`src/rtl/exc_ctrl_if.sv`:
```
// exc_ctrl_if - core/decoder-side bus of the exception controller.
//   slave  : seen by exc_ctrl (takes decoder status, drives PC redirect/MRS data)
//   master : seen by the core/decoder side
// Signals:
//   EStatus/ERet/PC/SysRegSel          core -> controller
//   IrqToDec/ExcTaken/IrqAck           controller -> decoder/core
//   Redirect/RedirectPC                controller -> PC mux
//   SysRegData                         controller -> MRS read path
//   InHandler/DoubleFault              controller status
interface exc_ctrl_if #(
    parameter int N = 64
);
    logic          IrqToDec;
    logic [3:0]    EStatus;
    logic          ERet;
    logic [N-1:0]  PC;
    logic [1:0]    SysRegSel;
    logic [N-1:0]  SysRegData;
    logic          ExcTaken;
    logic          Redirect;
    logic [N-1:0]  RedirectPC;
    logic          IrqAck;
    logic          InHandler;
    logic          DoubleFault;

    modport slave (
        input  EStatus, ERet, PC, SysRegSel,
        output IrqToDec, SysRegData, ExcTaken, Redirect, RedirectPC,
               IrqAck, InHandler, DoubleFault
    );

    modport master (
        output EStatus, ERet, PC, SysRegSel,
        input  IrqToDec, SysRegData, ExcTaken, Redirect, RedirectPC,
               IrqAck, InHandler, DoubleFault
    );
endinterface

```
`src/rtl/exc_ctrl.sv`:
```
// exc_ctrl - exception/interrupt controller for the single-cycle core.
// Synchronises ExtIRQ, latches a rising edge as a pending IRQ and offers it to
// the decoder only while not in handler mode. On any exception reported by the
// decoder it records ELR/ESR, bumps a saturating exception counter, enters
// handler mode and redirects the PC to VECTOR. ERET in handler mode returns to
// ELR. A fault raised inside the handler sets the sticky DoubleFault bit.
// Ports:
//   clk     core clock
//   reset   asynchronous, active-low reset
//   ExtIRQ  raw asynchronous interrupt level
//   bus     exc_ctrl_if.slave (decoder status in, redirect / MRS data out)
module exc_ctrl #(
    parameter int            N           = 64,
    parameter logic [N-1:0]  VECTOR      = 'hD8,
    parameter int            SYNC_STAGES = 2,
    parameter int            CNT_W       = 8
) (
    input  logic        clk,
    input  logic        reset,
    input  logic        ExtIRQ,
    exc_ctrl_if.slave   bus
);
    typedef enum logic {
        NORMAL  = 1'b0,
        HANDLER = 1'b1
    } state_t;

    state_t             state_reg, state_next;
    logic [N-1:0]       elr_reg;
    logic [3:0]         esr_reg;
    logic [CNT_W-1:0]   cnt_reg;
    logic               df_reg;
    logic               pending_reg, pending_next;
    logic [SYNC_STAGES-1:0] sync_reg;
    logic [SYNC_STAGES-1:0] sync_in;
    logic               edge_prev_reg;
    logic               irq_rise;

    logic               exc_taken;
    logic               irq_ack;
    logic               handler_fault;
    logic               handler_ret;
    logic               redirect;
    logic [N-1:0]       redirect_pc;

    // Synchroniser chain: stage 0 samples the raw pin, later stages follow.
    generate
        for (genvar gi = 0; gi < SYNC_STAGES; gi++) begin : g_sync
            if (gi == 0) begin : g_first
                assign sync_in[gi] = ExtIRQ;
            end else begin : g_rest
                assign sync_in[gi] = sync_reg[gi-1];
            end
        end
    endgenerate

    always_ff @(posedge clk or negedge reset) begin
        if (!reset) begin
            sync_reg      <= '0;
            edge_prev_reg <= 1'b0;
        end else begin
            sync_reg      <= sync_in;
            edge_prev_reg <= sync_reg[SYNC_STAGES-1];
        end
    end

    assign irq_rise = sync_reg[SYNC_STAGES-1] & ~edge_prev_reg;

    // A new edge wins over a simultaneous ack so that edge is not lost.
    assign pending_next = irq_rise | (pending_reg & ~irq_ack);

    always_ff @(posedge clk or negedge reset) begin
        if (!reset) begin
            pending_reg <= 1'b0;
        end else begin
            pending_reg <= pending_next;
        end
    end

    // FSM: state register
    always_ff @(posedge clk or negedge reset) begin
        if (!reset) begin
            state_reg <= NORMAL;
        end else begin
            state_reg <= state_next;
        end
    end

    // FSM: next state. A fault in the handler keeps us there even with ERET.
    always_comb begin
        state_next = state_reg;
        case (state_reg)
            NORMAL:  if (exc_taken)   state_next = HANDLER;
            HANDLER: if (handler_ret) state_next = NORMAL;
            default: state_next = NORMAL;
        endcase
    end

    // FSM: outputs
    always_comb begin
        exc_taken     = 1'b0;
        handler_fault = 1'b0;
        handler_ret   = 1'b0;
        redirect      = 1'b0;
        redirect_pc   = VECTOR;
        if (state_reg == NORMAL) begin
            exc_taken = (bus.EStatus != 4'b0000);
            redirect  = exc_taken;
        end else begin
            handler_fault = (bus.EStatus != 4'b0000);
            handler_ret   = bus.ERet & ~handler_fault;
            redirect      = handler_fault | handler_ret;
            if (handler_ret) begin
                redirect_pc = elr_reg;
            end
        end
    end

    assign irq_ack = exc_taken & (bus.EStatus == 4'b0001);

    // Exception record and saturating counter.
    always_ff @(posedge clk or negedge reset) begin
        if (!reset) begin
            elr_reg <= '0;
            esr_reg <= '0;
            cnt_reg <= '0;
            df_reg  <= 1'b0;
        end else begin
            if (exc_taken) begin
                elr_reg <= bus.PC;
                esr_reg <= bus.EStatus;
                if (cnt_reg != {CNT_W{1'b1}}) begin
                    cnt_reg <= cnt_reg + CNT_W'(1);
                end
            end
            if (handler_fault) begin
                df_reg <= 1'b1;
            end
        end
    end

    // MRS read mux, zero-extended to the datapath width.
    always_comb begin
        bus.SysRegData = '0;
        case (bus.SysRegSel)
            2'b00:   bus.SysRegData = elr_reg;
            2'b01:   bus.SysRegData = N'(esr_reg);
            2'b10:   bus.SysRegData = N'(cnt_reg);
            default: bus.SysRegData = N'(state_reg == HANDLER);
        endcase
    end

    assign bus.IrqToDec    = pending_reg & (state_reg == NORMAL);
    assign bus.ExcTaken    = exc_taken;
    assign bus.IrqAck      = irq_ack;
    assign bus.Redirect    = redirect;
    assign bus.RedirectPC  = redirect_pc;
    assign bus.InHandler   = (state_reg == HANDLER);
    assign bus.DoubleFault = df_reg;

endmodule

```
`src/flat_wrapper.sv`:
```
// flat-port wrapper written by rule: the top's interface ports become plain ports
module exc_ctrl_flat 
#(
    parameter int            N           = 64,
    parameter logic [N-1:0]  VECTOR      = 'hD8,
    parameter int            SYNC_STAGES = 2,
    parameter int            CNT_W       = 8
)
  (clk, reset, ExtIRQ, bus_EStatus, bus_ERet, bus_PC, bus_SysRegSel, bus_IrqToDec, bus_SysRegData, bus_ExcTaken, bus_Redirect, bus_RedirectPC, bus_IrqAck, bus_InHandler, bus_DoubleFault);
  exc_ctrl_if #(.N(N)) bus_i ();
  input  logic clk;
  input  logic reset;
  input  logic ExtIRQ;
  input wire logic [$bits(bus_i.EStatus)-1:0] bus_EStatus;
  input wire logic [$bits(bus_i.ERet)-1:0] bus_ERet;
  input wire logic [$bits(bus_i.PC)-1:0] bus_PC;
  input wire logic [$bits(bus_i.SysRegSel)-1:0] bus_SysRegSel;
  output wire logic [$bits(bus_i.IrqToDec)-1:0] bus_IrqToDec;
  output wire logic [$bits(bus_i.SysRegData)-1:0] bus_SysRegData;
  output wire logic [$bits(bus_i.ExcTaken)-1:0] bus_ExcTaken;
  output wire logic [$bits(bus_i.Redirect)-1:0] bus_Redirect;
  output wire logic [$bits(bus_i.RedirectPC)-1:0] bus_RedirectPC;
  output wire logic [$bits(bus_i.IrqAck)-1:0] bus_IrqAck;
  output wire logic [$bits(bus_i.InHandler)-1:0] bus_InHandler;
  output wire logic [$bits(bus_i.DoubleFault)-1:0] bus_DoubleFault;
  assign bus_i.EStatus = bus_EStatus;
  assign bus_i.ERet = bus_ERet;
  assign bus_i.PC = bus_PC;
  assign bus_i.SysRegSel = bus_SysRegSel;
  assign bus_IrqToDec = bus_i.IrqToDec;
  assign bus_SysRegData = bus_i.SysRegData;
  assign bus_ExcTaken = bus_i.ExcTaken;
  assign bus_Redirect = bus_i.Redirect;
  assign bus_RedirectPC = bus_i.RedirectPC;
  assign bus_IrqAck = bus_i.IrqAck;
  assign bus_InHandler = bus_i.InHandler;
  assign bus_DoubleFault = bus_i.DoubleFault;
  exc_ctrl #(.N(N), .VECTOR(VECTOR), .SYNC_STAGES(SYNC_STAGES), .CNT_W(CNT_W)) u_core (.clk(clk), .reset(reset), .ExtIRQ(ExtIRQ), .bus(bus_i));
endmodule
```
`config.mk`:
```
export PLATFORM = asap7
export DESIGN_NAME = exc_ctrl_flat
export DESIGN_NICKNAME = d
export VERILOG_FILES = /design/src/rtl/exc_ctrl_if.sv /design/src/rtl/exc_ctrl.sv /design/src/flat_wrapper.sv
export SDC_FILE = /design/constraint.sdc
export NUM_CORES = 1
export LEC_CHECK = 0
export ABC_AREA = 1
export BUFFER_PORTS_ARGS = -buffer_cell BUFx4_ASAP7_75t_R
export CAP_MARGIN = 20
export CORE_ASPECT_RATIO = 1.1
export CORE_UTILIZATION = 25
export CORNER = BC
export DETAILED_ROUTE_END_ITERATION = 10
export HOLD_SLACK_MARGIN = 12.0
export SLEW_MARGIN = 20
export SYNTH_ARGS = -nofsm -noshare
export SYNTH_HDL_FRONTEND = slang
export SYNTH_SLANG_ARGS = --single-unit
```
`constraint.sdc`:
```
# times in ps, capacitances in fF
create_clock -name clk -period 550 [get_ports clk]
set_clock_uncertainty 15 [all_clocks]
set_input_delay 55 -clock clk [delete_from_list [all_inputs] [get_ports clk]]
set_output_delay 55 -clock clk [all_outputs]
set_load 3 [all_outputs]
```
==> metrics, run 1 <==
post-synthesis sequential area ratio=46.5%; core area=265 um2; Highest Clock Rate=2.67 GHz; initial drt markers=~140; routed vias=around 5.5k; max reg flops=64; worst-margin pin slew=193 ps; TritonCTS clock tree=built; min cycle time layout=between 300 and 400 ps; antenna violation net count after detailed routing=0; Netlist Area Pre-Place=66.9 um2; Ys Warns=1; clock-pin transition on the worst setup and hold timing paths=20 ps; Worst IR Drop VDD=1.86 mV; Leak=59.6 nW; worst path arrival time=304 ps; Root Driver=BUFx4; setup repair bufs after CTS=0; commonest non-fill, non-tap cell in the layout=BUFx4; grt ovf=0; hpwl dp=between 1 and 1.5 mm; post-synth top area cell=DFFASRHQNx1; WL/cell=1.80 um; Slew Limit Headroom=39.7%; synthesis-to-layout area growth=49.4%; CP Max Fanout=42; latest clock arrival within the worst-skew pair=49 ps; max cap viols=0; Residual DRC=0; share of the synthesized area in the top cell type=between 40% and 50%; setup_tns=0 ps; gate count of the mapped netlist=516; largest net degree at the start of global routing=a little over 80; outcome=complete, no violations; worst setup margin=~180 ps; hold crit path type=input port to asynchronous set/reset pin; Post-Syn Area per Cell=0.130 um2; I/O pin count=208; vias per cell=about 5.5; pre-CTS WS=between 150 and 200 ps; Critical Path RT=480 ps; PostCTS Resize Cnt=0; number of buffers inserted by hold repair at cts=69; PortBufs=207; die footprint=roughly 340 um2; dpl cell area=between 90 and 100 um2; FF+latch count, synth=a little over 80; final instance area=100 um2; Worst setup SP type=flop; H-tree depth=3; crit path kind=flop to primary output; RSZ-0062 raised after global routing=false; die width=17.6 um; Fill cells=1385; Starting Density=between 20% and 30%; Clock Path Buffers=2; 1st-pass router iterations=2; Final setup viols=0; CTS Buf Count=9; top post-synthesis cells by area=DFFASRHQNx1, AND2x2, AO21x1; Post-Route WL=between 1.5 and 2 mm; Die Span Y=19.2 um; GP Congestion=around 0.53; fin. max-slew vios=0; final-report hold violation count=0; Total Power=0.673 mW; area of the multi-input gates=between 20 and 30 um2; nets@finish=around 930; vias in the first global route=5464; share of cells above drive strength 1=a little under three fifths; crit end category=primary output; first-pass GRT wire length=2.79 mm; Antenna Cells=0; register area=31.1 um2; R2R cell count=4; most frequent cells in the layout=BUFx4, AND2x2, INVx1, DFFASRHQNx1, TIEHIx1; clk sinks=82; Tcrit/Tclk final=68.1%; Netlist cell types=24; PwrDens=6730 nW/um2; Cell Rows=63; overall routing resource usage=6.49%
## final cells by class
class | count | share of cell area, %
Clock buffer | 10 | 1.15
Tie cell | 82 | 3.59
Tap cell | 126 | 3.68
Inverter | 88 | 3.92
Sequential cell | 82 | 31.1
Clock inverter | 6 | 0.481
Timing Repair Buffer | 280 | 26.5
Multi-Input combinational cell | 317 | 29.6
## layer usage
metal,track usage [%],vias up,wire length (um)
M7,0,-,0
M6,0,0,0
M5,2.05,0,86
M4,3.21,112,190
M3,12.5,303,811
M2,14.2,2895,693
M1,-,2153,-
## where the power goes
part / switching (mW) / internal (mW)
Sequential: 0.0211 / 0.246
Clock: 0.0848 / 0.0578
Combinational: 0.118 / 0.146
Total: 0.223 / 0.450
## cell usage after synthesis
library cell    n
NOR3x1          1
AO22x1          4
INVx2           4
NAND3x2         1
BUFx3          11
OAI21x1        11
AND2x2        185
NAND2x1         9
BUFx6f          1
XOR2x2          6
INVx1          84
AND3x1          4
AO21x1         72
AO221x1         4
NOR2x2          3
BUFx4f          1
OR4x1           1
BUFx2          15
NAND2x2         1
NAND3x1         1
DFFASRHQNx1    82
TIEHIx1         1
AOI21x1         2
NOR2x1         12
## through the flow
| stage | std cells | hold WS [ps] | util, % |
|---|---|---|---|
| 2_1_floorplan | 597 | 15.8 | - |
| 3_3_place_gp | 906 | 16.3 | 35.3 |
| 3_5_place_dp | 906 | 16.1 | 35.3 |
| 4_1_cts | 991 | 15.5 | 37.8 |
| 5_1_grt | 991 | 13.4 | 37.8 |
| 6_report | 991 | 6.01 | 37.8 |
## kinds of logic (layout without fill, tap and decap cells)
family / Yosys count / after routing / synth area share, %
buffers and inverters: 116 / 384 / 9.30
and+or+nand+nor: 218 / 218 / 29.4
DFF: 82 / 82 / 46.5
AOI/OAI and AO/OA: 93 / 93 / 13.3
other: 1 / 82 / 0.0654
xor gates and xnor gates: 6 / 6 / 1.44
## critical path, cell delays in order (launching register included)
cell	delay [ps]
DFFASRHQNx1	59
OAI21x1	57
INVx2	85
BUFx4	42
## final timing paths
kind	startpoint	to	slack, ps
min in group clk	u_core.sync_reg[0]	u_core.sync_reg[1]	16
max in group asynchronous	reset	u_core.elr_reg[54]	461
worst min-delay path	reset	u_core.elr_reg[59]	6
worst min register to register	u_core.sync_reg[0]	u_core.sync_reg[1]	16
worst max-delay path	u_core.bus.InHandler	bus_ExcTaken	176
worst max register to register	u_core.bus.InHandler	u_core.elr_reg[53]	239
No activity file was read; power rests on OpenSTA's default activity.
==> run 2: changes to the inputs <==
==> constraint.sdc (replaced) <==
# times in ps, capacitances in fF
create_clock -name clk -period 320 [get_ports clk]
set_clock_uncertainty 15 [all_clocks]
set_input_delay 32 -clock clk [delete_from_list [all_inputs] [get_ports clk]]
set_output_delay 32 -clock clk [all_outputs]
set_load 3 [all_outputs]
==> run 2 against run 1 <==
Against the previous run: sequential cell count did not move; via count rose by 11%; register-to-register slack got worse by 140 ps; count of clock-buffer cells in the layout rose by 1; highest routed layer unchanged.
==> metrics, run 2 (synthesis gave the netlist of run 1 again) <==
outcome=complete, no violations (unchanged); H-tree depth=3 (unchanged); initial drt markers=88 (was 138); Starting Density=25.3% (unchanged); Worst setup SP type=flop (unchanged); register area=31.1 um2 (unchanged); Fill cells=1411 (was 1385); CP Max Fanout=38 (was 42); largest net degree at the start of global routing=83 (unchanged); Residual DRC=0 (unchanged); area of the multi-input gates=29.6 um2 (unchanged); vias per cell=5.32 (was 5.51); share of cells above drive strength 1=63.5% (was 57.5%); most frequent cells in the layout=BUFx4, BUFx2, AND2x2, INVx1 (was BUFx4, AND2x2, INVx1, DFFASRHQNx1, TIEHIx1); clk sinks=82 (unchanged); fin cells=1135 (was 991); vias in the first global route=5962 (was 5464); PwrDens=11400 nW/um2 (was 6730 nW/um2); Post-Route WL=1.88 mm (was 1.78 mm); first-pass GRT wire length=2.91 mm (was 2.79 mm); TritonCTS clock tree=built (unchanged); Tcrit/Tclk final=89.3%; Hold Slack=15.7 ps (was 6.01 ps); GP Congestion=0.524 (was 0.528); Worst IR Drop VDD=3.02 mV (was 1.86 mV); routed vias=6037 (was 5463); max reg flops=64 (unchanged); commonest non-fill, non-tap cell in the layout=BUFx4 (unchanged); overall routing resource usage=6.72% (was 6.49%); worst-margin pin slew=168 ps (was 193 ps); min cycle time layout=around 290 ps; setup_tns=0 ps (unchanged); die footprint=337 um2 (unchanged); worst path arrival time=239 ps (was 304 ps); 1st-pass router iterations=2 (unchanged); I/O pin count=208 (unchanged); die width=17.6 um (unchanged); RSZ-0062 raised after global routing=false (unchanged); latest clock arrival within the worst-skew pair=49 ps (about the same); Antenna Cells=0 (unchanged); Critical Path RT=273 ps (was 480 ps); clock-pin transition on the worst setup and hold timing paths=20 ps (about the same); CTS Buf Count=9 (unchanged); final-report hold violation count=0 (unchanged); hpwl dp=1.29 mm (was 1.30 mm); Final setup viols=0 (unchanged); worst setup margin=34.2 ps (was 176 ps); WL/cell=1.66 um (was 1.80 um); placed cell count=908 (was 906); crit end category=primary output (unchanged); max cap viols=0 (unchanged); Clock Path Buffers=2 (unchanged); pre-CTS WS=79.0 ps (was 176 ps); hold crit path type=input port to asynchronous set/reset pin (unchanged); Leak=66.3 nW (was 59.6 nW); antenna violation net count after detailed routing=0 (unchanged); fin. max-slew vios=0 (unchanged); Highest Clock Rate=~3.5 GHz; Root Driver=BUFx4 (unchanged); PortBufs=207 (unchanged); Slew Limit Headroom=47.6% (was 39.7%); nets@finish=1078 (was 934); Cell Rows=63 (unchanged); synthesis-to-layout area growth=65.4% (was 49.4%); core area=265 um2 (unchanged); Total Power=1.26 mW (was 0.673 mW); Die Span Y=19.2 um (unchanged); grt ovf=0 (unchanged); crit path kind=flop to primary output (unchanged)
==> run 2: changes by cell type in the layout (fill, tap and decap cells not counted), sizes merged <==
cell | before | now
INV | 94 | 93
BUF | 290 | 435
==> run 2: cell type report <==
type / count / area share [%]
inverter: 88 / 3.54
tie: 82 / 3.24
clock inverter: 5 / 0.408
clock buffer: 11 / 1.15
multi-input combinational: 317 / 26.7
timing repair buffer: 424 / 33.6
sequential: 82 / 28.1
tap: 126 / 3.32
==> run 2: critical path: stages (launching register included) <==
cell and delay [ps]:
DFFASRHQNx1 60, INVx2 20, AND3x1 22, BUFx3 36
AND2x2 22, BUFx4 19
==> run 2: final timing paths <==
kind	start	endpoint	slack, ps	depth (start not counted)
max	u_core.bus.InHandler	bus_RedirectPC[38]	34	5
min	reset	u_core.elr_reg[38]	16	3
max reg2reg	u_core.bus.InHandler	u_core.elr_reg[18]	100	5
min reg2reg	u_core.sync_reg[0]	u_core.sync_reg[1]	16	1
max in group asynchronous	reset	u_core.elr_reg[33]	220	4
min in group clk	u_core.sync_reg[0]	u_core.sync_reg[1]	16	1
==> run 2: timing repair <==
| item | 4_1_cts | 5_1_grt |
|---|---|---|
| hold endpoints to repair | 153 | 76 |
| hold buffers | 188 | 23 |
| setup buffers | 0 | 0 |
| gates resized for setup | 0 | 0 |
==> run 2: stage by stage <==
| step | utilization [%] | cell area, um2 |
|---|---|---|
| detailed placement | 35.4 | 93.6 |
| global route | 41.8 | 111 |
| global placement | 35.4 | 93.6 |
| finish | 41.8 | 111 |
| floorplan | - | 70.5 |
| CTS | 41.2 | 109 |
==> run 2: layer usage <==
layer	GRT usage (%)	vias up	wire length, um
M4	2.76	118	178
M7	0	-	0
M1	-	2441	-
M5	2.33	0	93
M6	0	0	0
M2	14.7	3171	720
M3	13.2	307	891
==> run 2: where the power goes <==
part | internal (mW) | total (mW) | switching (mW)
logic | 0.321 | 0.545 | 0.225
registers | 0.423 | 0.459 | 0.0365
clock network | 0.106 | 0.255 | 0.149
total | 0.849 | 1.26 | 0.410
